**src/rtl/mod_counter_pkg.sv**
```systemverilog
// Shared state encoding and direction/mode constants for mod_counter.
package mod_counter_pkg;
  typedef enum logic [1:0] {
    ST_IDLE = 2'b00,
    ST_RUN  = 2'b01,
    ST_DONE = 2'b10
  } state_e;

  localparam logic DIR_UP       = 1'b0;
  localparam logic DIR_DOWN     = 1'b1;
  localparam logic MODE_WRAP    = 1'b0;
  localparam logic MODE_ONESHOT = 1'b1;
endpackage

```
**src/rtl/mod_counter_count_reg.sv**
```systemverilog
// WIDTH-bit register with synchronous clear and load enable.
module count_reg #(
  parameter int WIDTH = 4
) (
  input  logic             clk,
  input  logic             clr,
  input  logic             en,
  input  logic [WIDTH-1:0] d,
  output logic [WIDTH-1:0] q
);
  always_ff @(posedge clk) begin
    if (clr)     q <= '0;
    else if (en) q <= d;
  end
endmodule

```
**src/rtl/mod_counter.sv**
```systemverilog
// Modulo up/down counter with run-time limit, load, wrap/one-shot modes and done pulse.
module mod_counter
  import mod_counter_pkg::*;
#(
  parameter int WIDTH = 4
) (
  input  logic             clk,
  input  logic             reset_in,
  input  logic             enable,
  input  logic             start,
  input  logic             oneshot,
  input  logic             dir,
  input  logic [WIDTH-1:0] limit,
  input  logic             load,
  input  logic [WIDTH-1:0] load_val,
  output logic [WIDTH-1:0] count,
  output logic             done,
  output logic             busy
);
  state_e           state;
  logic             mode;
  logic             step, hit, cnt_en;
  logic [WIDTH-1:0] start_val, term_val, step_val, next_val;

  assign start_val = (dir == DIR_DOWN) ? limit : '0;
  assign term_val  = (dir == DIR_DOWN) ? '0 : limit;
  assign step      = (state == ST_RUN) && enable && !load && !start;

  // Out-of-range counts (above limit) fall back to 0 on the next up step.
  always_comb begin
    step_val = '0;
    if (dir == DIR_UP) step_val = (count >= limit) ? '0 : count + WIDTH'(1);
    else               step_val = (count == '0) ? limit : count - WIDTH'(1);
  end

  assign hit    = step && (step_val == term_val);
  assign cnt_en = load || start || step;

  always_comb begin
    next_val = step_val;
    if (load)       next_val = load_val;
    else if (start) next_val = start_val;
  end

  count_reg #(.WIDTH(WIDTH)) u_count_reg (
    .clk (clk),
    .clr (reset_in),
    .en  (cnt_en),
    .d   (next_val),
    .q   (count)
  );

  always_ff @(posedge clk) begin
    if (reset_in) begin
      state <= ST_IDLE;
      mode  <= MODE_WRAP;
      done  <= 1'b0;
      busy  <= 1'b0;
    end else begin
      done <= hit;
      if (load) begin
        state <= state;
      end else if (start) begin
        state <= ST_RUN;
        busy  <= 1'b1;
        mode  <= oneshot;
      end else begin
        case (state)
          ST_IDLE, ST_DONE: busy <= 1'b0;
          ST_RUN: begin
            if (hit && mode == MODE_ONESHOT) begin
              state <= ST_DONE;
              busy  <= 1'b0;
            end
          end
          default: begin
            state <= ST_IDLE;
            busy  <= 1'b0;
          end
        endcase
      end
    end
  end
endmodule

```
**config.mk**
```make
export PLATFORM = ihp-sg13g2
export DESIGN_NAME = mod_counter
export DESIGN_NICKNAME = d
export VERILOG_FILES = /design/src/rtl/mod_counter_pkg.sv /design/src/rtl/mod_counter_count_reg.sv /design/src/rtl/mod_counter.sv
export SDC_FILE = /design/constraint.sdc
export NUM_CORES = 1
export LEC_CHECK = 0
export ABC_AREA = 1
export BUFFER_PORTS_ARGS = -buffer_cell sg13g2_buf_2
export CORE_AREA = 35 35 98 101
export DETAILED_ROUTE_END_ITERATION = 12
export DIE_AREA = 0 0 133 136
export SKIP_LAST_GASP = 1
export SLEW_MARGIN = 40
export SYNTH_ARGS = -nofsm -noshare
export SYNTH_HDL_FRONTEND = slang
export SYNTH_SLANG_ARGS = --single-unit
```
**constraint.sdc**
```tcl
create_clock -name clk -period 1.9 [get_ports clk]
set_clock_uncertainty 0.15 [all_clocks]
set_input_delay 0.19 -clock clk [delete_from_list [all_inputs] [get_ports clk]]
set_output_delay 0.19 -clock clk [all_outputs]
set_load 0.005 [all_outputs]
```
==> run metrics, run 1 <==
pin count of the biggest net entering global routing=9; Layout area overhead=17.6%; die height=136 um; Via Count=between 800 and 900; die area=0.0181 mm2; CP required=1.80 ns; CTS clk-pin slew, worst paths=0.06 ns; f_max=approximately 0.65 GHz; max_slew headroom=0.929; Tapcells=0; Routed WL=3400 um; core footprint=roughly 0.0038 mm2; RR Startpoint=u_count_reg.q[1]; nets=166; CTS tree=built; total congestion overflow=0; Skew-Pair Late Insertion Delay=roughly 0.16 ns; Worst setup EP type=register; CTS root buffer=buf_2; max-cap viol count=0; Sink Count=9; Final setup viols=0; global-route wire length before repair=5170 um; worst hold path class=in -> reg; Ports=21; fin util=0.453; share of cells above drive strength 1=0.307; WP data arrival=1.44 ns; H-Tree Depth=1; vias in the first global route=854; initial antenna violation count=0; DR WL/cell=around 23 um; Initial Utilization=0.385; Num CTS Buffers=3; cells after synthesis=about 120; # resized after CTS=0; Pleak=134 nW; flops & latches, synth=9; Least-Margin Pin Slew=about 0.18 ns; Worst R2R Path Depth=14; hpwl dp=2920 um; Register Area=between 400 and 500 um2; vias per cell=roughly 5.7; Finished Cell Area=about 0.0017 mm2; Tmin final=roughly 1.5 ns; Routed Antenna Nets=0; area of the multi-input gates=873 um2; Post-Route Setup TNS=0 ns; TritonRoute pass-1 iters=4; post-CTS setup buffers=0; Slew Viols, Final=0; Netlist cell types=25; critical path class=reg -> reg; critical path startpoint category=register; sequential area share after synthesis=0.301; crit share post-route=0.812; dpl cell area=between 0.0015 and 0.002 mm2; number of I/O port buffers=20; RD Place Congestion=0.497; maximum clock path buffer count=2; max-fanout violation count=0; VDD IR max=1.69 mV; Hold Fails Final Rpt=0; Fillers=252; status=completed; Die Wd=133 um; Critical Path Source=u_count_reg.q[1]; Iteration-0 DRC Markers=61; worst r2r dst=state[1]; mapped cell area=0.00147 mm2; CP endpoint=state[1]; synth warn=1; Cell Pwr Density=~270 mW/mm2; Crit Path Max Fanout=5; Tot GR Track Use=0.0255; Avg Synthesized Cell Area=roughly 12 um2; RSZ-0062 raised after global routing=no; Reg2Reg Setup Slack=0.36 ns; n_diodes=0; FP Rows=16; # DRC=0; Hold Buf Count CTS=0
-- worst min path at each step --
stage / cells past startpoint / slack [ns] / from / end
final: 3 / 0.04 / oneshot / mode
after detailed placement: 2 / 0.15 / busy / busy
after floorplan: 1 / 0.09 / reset_in / busy
after global routing: 3 / 0.03 / oneshot / mode
after CTS: 3 / 0.04 / oneshot / mode
after global placement: 2 / 0.15 / busy / busy
-- synthesized netlist by cell type (all sizes together) --
cell type / instances / area, um2
nand2b: 1 / 9.07
inv: 19 / 131
nand4: 3 / 32.7
nor2: 14 / 123
buf: 1 / 14.5
and3: 1 / 12.7
nor2b: 1 / 9.07
nand3b: 2 / 25.4
a21oi: 8 / 78.0
nand3: 11 / 99.8
dfrbpq: 9 / 441
tiehi: 1 / 7.26
a22oi: 1 / 10.8
nand2: 30 / 258
o21ai: 4 / 36.3
a21o: 3 / 38.1
nor3: 1 / 9.07
xnor2: 1 / 14.5
a221oi: 8 / 116
-- logic make-up (layout without fill, tap and decap cells) --
logic type | after synthesis | count (layout) | synth area share
other cells | 1 | 9 | 0.00495
xor+xnor | 1 | 1 | 0.00990
compound gates | 24 | 24 | 0.191
buf+inv | 20 | 43 | 0.0990
simple gates | 64 | 64 | 0.395
flops | 9 | 9 | 0.301
-- metrics by stage --
step                setup slack [ns]  instances  power, mW  hold WS [ns]
floorplan                      0.550        127      0.355        0.0927
global route                   0.219        150      0.483        0.0346
global placement               0.406        146      0.390         0.147
detailed placement             0.370        146      0.391         0.150
CTS                            0.355        150      0.465        0.0361
finish                         0.356        150      0.462        0.0360
-- cells in the final DEF, fill, tap and decap left out --
cell      netlist  final
a21o_1          3      3
a21oi_1         7      7
a21oi_2         1      1
a221oi_1        8      8
a22oi_1         1      1
and3_1          1      1
buf_2           0     23
dfrbpq_1        9      9
inv_1          14     15
inv_2           2      2
inv_4           2      2
inv_8           1      1
nand2_1        19     19
nand2_2        11     11
nand2b_1        1      1
nand3_1        11     11
nand3b_1        2      2
nand4_1         3      3
nor2_1          8      8
nor2_2          6      6
nor2b_1         1      1
nor3_1          1      1
o21ai_1         4      4
tiehi           1      9
xnor2_1         1      1
-- layer usage --
layer   track usage  wire length, um
Metal2       0.0568             1630
Metal3       0.0463             1710
Metal4            0               60
Metal5            0                0
-- critical path: stages, from the launching register on --
cell and delay (ns):
dfrbpq_1 0.26, nor2_2 0.13, nand2_2 0.10, nor2_2 0.09, nand2b_1 0.07, nand2_1 0.05, nand2_2 0.07, nand2_2 0.04
nand2_1 0.06, a21oi_2 0.08, nand3_1 0.12, nand2_2 0.05, nand3_1 0.07, nand2_1 0.05, a21oi_1 0.05
-- power breakdown --
part           total [mW]  switching [mW]  internal [mW]
logic               0.110          0.0659         0.0438
clock network      0.0741          0.0410         0.0329
registers           0.278          0.0110          0.267
-- final cells by class --
class,instances,share of cell area
clock buffer,3,0.0158
clock inverter,1,0.00316
inverter,19,0.0758
multi-input combinational,89,0.506
sequential,9,0.256
tie,9,0.0379
timing repair buffer,20,0.105
-- flip-flops by register name, indices dropped and copies added (netlist names) --
| signal | count |
|---|---|
| busy | 1 |
| mode | 1 |
| state | 2 |
| u_count_reg.q | 4 |
| done | 1 |
Note: power is estimated with default switching activity, not from simulation.
==> inputs of run 2 (changes only) <==
- clock period: 1.9 -> 1.3 ns (I/O delays scaled with it)
==> run 2 against run 1 <==
  * The flow now finishes with violations (setup timing)
  * Via count increased by 24%
  * Critical path depth up 1
  * Routed wire length grew 22%
  * Combinational power up 120%
  * Largest power group unchanged
==> run metrics, run 2 (same netlist as run 1, synthesis figures left out) <==
DR WL/cell=20.4 um (was 22.6 um); CTS root buffer=buf_2 (unchanged); Initial Utilization=0.385 (unchanged); Placed Cells=185 (was 146); worst path cell trace=inv_4 > nand2_2 > nand2_2 > nand2_2 > nand2_2 > buf_1 > nand4_1 > nand3_1 > nand2_1 > nor2_2 > nand3_1 > nand2_2 > nand3_1 > nand2_1 > a21oi_2 (was nor2_2 > nand2_2 > nor2_2 > nand2b_1 > nand2_1 > nand2_2 > nand2_2 > nand2_1 > a21oi_2 > nand3_1 > nand2_2 > nand3_1 > nand2_1 > a21oi_1); RSZ-0062 raised after global routing=yes (was no); Crit Path Max Fanout=5 (unchanged); Routed WL=4140 um (was 3400 um); critical path startpoint category=register (unchanged); vias per cell=5.28 (was 5.75); Reg2Reg Setup Slack=-0.23 ns (was 0.36 ns); most frequent cells in the layout=48 x buf_1, 25 x buf_2, 16 x nand2_2, 15 x inv_1, 14 x nand2_1 (was 23 x buf_2, 19 x nand2_1, 15 x inv_1, 11 x nand2_2, 11 x nand3_1); violated checks=setup timing; max-fanout violation count=0 (unchanged); share of cells above drive strength 1=0.305 (was 0.307); Pleak=111 nW (was 134 nW); Die Wd=133 um (unchanged); CP required=1.20 ns (was 1.80 ns); nets=219 (was 166); Fillers=226 (was 252); sequential power share=0.537 (was 0.602); biggest regs=u_count_reg.q (4), state (2) (unchanged); DRT Metal2 WL=2240 um (was 1630 um); WP data arrival=1.43 ns (was 1.44 ns); Skew-Pair Late Insertion Delay=0.16 ns (about the same); crit share post-route=1.17 (was 0.812); FP Rows=16 (unchanged); Reg with most FFs=u_count_reg.q (unchanged); # DRC=0 (unchanged); vias in the first global route=1058 (was 854); worst hold path class=in -> reg (unchanged); DR WL Metal4=124 um (was 60 um); commonest non-fill, non-tap cell in the layout=buf_1 (was buf_2); max_slew headroom=0.927 (was 0.929); Least-Margin Pin Slew=0.182 ns (was 0.177 ns); TritonRoute pass-1 iters=4 (unchanged); WP buf/inv=2 (was 0); VDD IR max=4.97 mV (was 1.69 mV); Cell Pwr Density=345 mW/mm2 (was 268 mW/mm2); Routed Antenna Nets=0 (unchanged); n_diodes=0 (unchanged); total congestion overflow=0 (unchanged); RD Place Congestion=0.498 (was 0.497); critical path class=reg -> reg (unchanged); Metal3 wire length=1770 um (was 1710 um); Finished Cell Area=0.00219 mm2 (was 0.00172 mm2); initial antenna violation count=0 (unchanged); Tot GR Track Use=0.0309 (was 0.0255); hpwl dp=3390 um (was 2920 um); f_max=0.655 GHz (was 0.648 GHz); Num CTS Buffers=3 (unchanged); cell family with most CP delay=simple AND/OR/NAND/NOR gates (unchanged); H-Tree Depth=1 (unchanged); number of I/O port buffers=20 (unchanged); CP max-delay cell=dfrbpq_2 (was dfrbpq_1); Tmin final=1.53 ns (was 1.54 ns); Tapcells=0 (unchanged); Post-Route Setup TNS=-0.818 ns (was 0 ns); cell repeated most along the worst path=nand2_2 (unchanged); pin count of the biggest net entering global routing=9 (unchanged); Worst setup EP type=register (unchanged); combinational share of power=0.321 (was 0.238); CTS tree=built (unchanged); fin util=0.576 (was 0.453); dpl cell area=0.00200 mm2 (was 0.00169 mm2); Hold Fails Final Rpt=0 (unchanged); max-cap viol count=0 (unchanged); status=finished with violations (was completed); NetSw=0.201 mW (was 0.118 mW); Iteration-0 DRC Markers=114 (was 61); Int Power=0.554 mW (was 0.344 mW); CTS clk-pin slew, worst paths=0.06 ns (about the same); Finished Layout Cells=203 (was 150); max FFs per register=4 (unchanged); Slew Viols, Final=0 (unchanged); Sink Count=9 (unchanged); setup slack after layout=-0.227 ns (was 0.356 ns); die height=136 um (unchanged); slowest stage delay, CP=0.22 ns (was 0.26 ns); global-route wire length before repair=6390 um (was 5170 um); maximum clock path buffer count=2 (unchanged); Final setup viols=7 (was 0); die area=0.0181 mm2 (unchanged); clock power share=0.142 (was 0.160); Layout area overhead=49.4% (was 17.6%); sw frac=0.266 (was 0.255); Ports=21 (unchanged); core footprint=0.00380 mm2 (unchanged); Via Count=1071 (was 862)
run 2: per-layer routing:
metal / track usage / up-vias / part of all wire
Metal1: - / 571 / -
Metal2: 0.0756 / 476 / 0.54
Metal3: 0.0508 / 24 / 0.43
Metal4: 0 / 0 / 0.030
Metal5: 0 / - / 0
run 2: cell type report:
type / instances / area (um2) / area share
tie: 9 / 65.3 / 0.0298
clock buffer: 3 / 27.2 / 0.0124
clock inverter: 1 / 5.44 / 0.00249
sequential: 9 / 448 / 0.205
timing repair buffer: 73 / 604 / 0.276
multi-input combinational: 89 / 909 / 0.415
inverter: 19 / 131 / 0.0597
run 2: worst paths after layout:
path                                        from               end  depth (start not counted)
worst min register to register              busy              busy                          2
worst max-delay path            u_count_reg.q[1]          state[1]                         15
worst max register to register  u_count_reg.q[1]          state[1]                         15
worst min-delay path                 load_val[0]  u_count_reg.q[0]                          3
run 2: power groups by stage:
stage | combinational (mW) | sequential [mW] | clock (mW)
final | 0.242 | 0.406 | 0.107
after global routing | 0.268 | 0.406 | 0.120
after CTS | 0.220 | 0.406 | 0.109
after detailed placement | 0.208 | 0.412 | 0
after global placement | 0.202 | 0.411 | 0
after floorplan | 0.109 | 0.413 | 0
run 2: tightest hold or removal path: cells and delay by family:
| kind | cells | cell delay, ns |
|---|---|---|
| AOI/OAI and AO/OA | 2 | 0.16 |
| buffers and inverters | 1 | 0.06 |
run 2: repair_timing:
item | CTS | global route
pin swaps | 2 | 11
hold buffers | 1 | 1
setup buffers | 7 | 10
endpoints found under the hold margin | 1 | 1
gates resized for setup | 2 | 9
endpoints found under the setup margin | 5 | 8
run 2: stage by stage:
step / power [mW] / hold WS, ns / setup WS [ns]
finish: 0.755 / 0.120 / -0.227
global route: 0.794 / 0.112 / -0.304
CTS: 0.734 / 0.000936 / -0.129
detailed placement: 0.619 / 0.143 / -0.196
global placement: 0.613 / 0.143 / -0.112
floorplan: 0.522 / 0.0327 / -0.0160
==> inputs of run 3 (changes only) <==
- BUFFER_PORTS_ARGS: -buffer_cell sg13g2_buf_2 -> -buffer_cell sg13g2_buf_4
- CORE_AREA: 35 35 98 101 -> unset
- CORE_MARGIN: unset -> 35
- CORE_UTILIZATION: unset -> 35
- DIE_AREA: 0 0 133 136 -> unset
==> run 3 against run 2 <==
  * Clock power increased by 4%
  * Largest cell class unchanged
  * Fmax up 4.5%
  * The flow still finishes with violations (setup timing)
  * Critical path type unchanged
  * Register-to-register slack better by 0.07 ns
==> run metrics, run 3 (same netlist as run 1, synthesis figures left out) <==
setup slack after layout=-0.161 ns (was -0.227 ns); hpwl dp=3390 um (about the same); share of cells above drive strength 1=0.301 (was 0.305); RD Place Congestion=0.519 (was 0.498); Num CTS Buffers=3 (unchanged); Sink Count=9 (unchanged); Ports=21 (unchanged); Initial Utilization=0.377 (was 0.385); pin count of the biggest net entering global routing=9 (unchanged); worst r2r dst=state[1] (unchanged); Least-Margin Pin Slew=0.188 ns (was 0.182 ns); Crit Path Max Fanout=5 (unchanged); Pleak=116 nW (was 111 nW); commonest non-fill, non-tap cell in the layout=buf_1 (unchanged); max-fanout violation count=0 (unchanged); Hold Crit Start=load_val[1] (was load_val[0]); max-cap viol count=0 (unchanged); n_diodes=0 (unchanged); Tapcells=0 (unchanged); f_max=0.684 GHz (was 0.655 GHz); biggest regs=u_count_reg.q (4), state (2) (unchanged); Finished Layout Cells=196 (was 203); RR Startpoint=u_count_reg.q[0] (was u_count_reg.q[1]); Final Total Pwr=0.746 mW (was 0.755 mW); VDD IR max=4.62 mV (was 4.97 mV); Finished Cell Area=0.00222 mm2 (was 0.00219 mm2); number of I/O port buffers=20 (unchanged); RSZ-0062 raised after global routing=yes (unchanged); Cell Pwr Density=336 mW/mm2 (was 345 mW/mm2); Hold Path End=u_count_reg.q[1] (was u_count_reg.q[0]); CTS clk-pin slew, worst paths=0.06 ns (about the same); Reg with most FFs=u_count_reg.q (unchanged); max_slew headroom=0.925 (was 0.927); area of the multi-input gates=896 um2 (was 909 um2); Tmin final=1.46 ns (was 1.53 ns); max FFs per register=4 (unchanged); vias in the first global route=1049 (was 1058); worst hold path depth=3 (unchanged); Post-Route Setup TNS=-0.438 ns (was -0.818 ns); Hold Fails Final Rpt=0 (unchanged); WP buf/inv=0 (was 2); global-route wire length before repair=6310 um (was 6390 um); critical path class=reg -> reg (unchanged); Reg2Reg Setup Slack=-0.16 ns (was -0.23 ns); Via Count=1017 (was 1071); core footprint=0.00389 mm2 (was 0.00380 mm2); pre-CTS setup slack=-0.143 ns (was -0.196 ns); dpl cell area=0.00210 mm2 (was 0.00200 mm2); total congestion overflow=0 (unchanged); DR WL/cell=20.1 um (was 20.4 um); H-Tree Depth=1 (unchanged); maximum clock path buffer count=2 (unchanged); cell family with most CP delay=simple AND/OR/NAND/NOR gates (unchanged); CP required=1.19 ns (was 1.20 ns); worst hold path class=in -> reg (unchanged); CTS root buffer=buf_2 (unchanged); CP max-delay cell=dfrbpq_2 (unchanged); Skew-Pair Late Insertion Delay=0.16 ns (about the same); Final setup viols=3 (was 7); die area=0.0181 mm2 (about the same); Die Wd=135 um (was 133 um); Slew Viols, Final=0 (unchanged); critical path startpoint category=register (unchanged); crit share post-route=1.12 (was 1.17); die height=135 um (was 136 um); Layout area overhead=51.5% (was 49.4%); vias per cell=5.19 (was 5.28); Placed Cells=186 (was 185); Tot GR Track Use=0.0311 (was 0.0309); TritonRoute pass-1 iters=4 (unchanged); FP Rows=16 (unchanged); Worst setup EP type=register (unchanged); Worst R2R Path Depth=13 (was 15); most frequent cells in the layout=41 x buf_1, 20 x buf_4, 15 x nand2_1, 15 x inv_1, 15 x nand2_2 (was 48 x buf_1, 25 x buf_2, 16 x nand2_2, 15 x inv_1, 14 x nand2_1); # DRC=0 (unchanged); slowest stage delay, CP=0.23 ns (was 0.22 ns); worst path cell trace=nor2_2 > nand2_2 > nor2_2 > nand2_2 > a21o_1 > nand3_1 > nand2_1 > nor2_2 > nand3_1 > nand2_2 > nand3_1 > nand2_1 > a21oi_1 (was inv_4 > nand2_2 > nand2_2 > nand2_2 > nand2_2 > buf_1 > nand4_1 > nand3_1 > nand2_1 > nor2_2 > nand3_1 > nand2_2 > nand3_1 > nand2_1 > a21oi_2); Register Area=448 um2 (unchanged); CTS tree=built (unchanged); nets=212 (was 219); Routed Antenna Nets=0 (unchanged); Routed WL=3950 um (was 4140 um); Fillers=232 (was 226); violated checks=setup timing (unchanged); WP data arrival=1.36 ns (was 1.43 ns); initial antenna violation count=0 (unchanged); Iteration-0 DRC Markers=54 (was 114); status=finished with violations (unchanged)
[run 3: changes by cell type in the layout (fill, tap and decap cells not counted)]
cell	change
a21oi_2	-1
buf_2	-19
nor2_1	+1
nor2_2	-1
buf_8	-1
buf_1	-7
buf_4	+20
nand2_2	-1
a21oi_1	+1
nand2_1	+1
[run 3: routing by layer]
layer | vias up | wire length, um | GRT usage | share of wire
Metal4 | 0 | 68 | 0 | 0.017
Metal2 | 441 | 2000 | 0.0726 | 0.51
Metal1 | 556 | - | - | -
Metal5 | - | 0 | 0 | 0
Metal3 | 20 | 1880 | 0.0537 | 0.48
[run 3: area by class of cell]
| cell class | count | area share |
|---|---|---|
| multi-input combinational | 89 | 0.404 |
| inverter | 19 | 0.0588 |
| clock inverter | 1 | 0.00245 |
| timing repair buffer | 66 | 0.292 |
| clock buffer | 3 | 0.0123 |
| tie | 9 | 0.0294 |
| sequential | 9 | 0.202 |
[run 3: worst register-to-register path, stage delays in order, from the launching register on]
cell,delay (ns)
dfrbpq_2,0.23
nor2_2,0.10
nand2_2,0.09
nor2_2,0.08
nand2_2,0.06
a21o_1,0.12
nand3_1,0.05
nand2_1,0.06
nor2_2,0.06
nand3_1,0.12
nand2_2,0.06
nand3_1,0.07
nand2_1,0.04
a21oi_1,0.05
[run 3: what timing repair did]
action / CTS / global route
setup endpoints to repair: 4 / 8
hold endpoints to repair: 8 / 0
hold buffers: 2 / 0
setup buffers: 2 / 5
pin swaps: 1 / 15
gates resized for setup: 0 / 6
[run 3: how the worst max path moves through the flow]
stage	to	slack [ns]	depth (start not counted)	startpoint
after CTS	state[1]	-0.16	14	u_count_reg.q[0]
after global routing	state[1]	-0.29	13	u_count_reg.q[0]
after floorplan	state[1]	-0.02	13	u_count_reg.q[1]
after global placement	state[1]	-0.13	13	u_count_reg.q[0]
final	state[1]	-0.16	13	u_count_reg.q[0]
after detailed placement	state[0]	-0.14	13	u_count_reg.q[0]
[run 3: power breakdown]
part | internal (mW) | total [mW] | switching [mW]
logic | 0.112 | 0.229 | 0.117
registers | 0.394 | 0.406 | 0.0125
clock network | 0.0482 | 0.111 | 0.0623
total | 0.554 | 0.746 | 0.192
[run 3: per-stage QoR]
stage	hold slack [ns]	util
5_1_grt	0.0769	0.571
2_1_floorplan	0.0327	-
4_1_cts	0.0897	0.561
3_3_place_gp	0.140	0.541
3_5_place_dp	0.151	0.541
6_report	0.0957	0.571
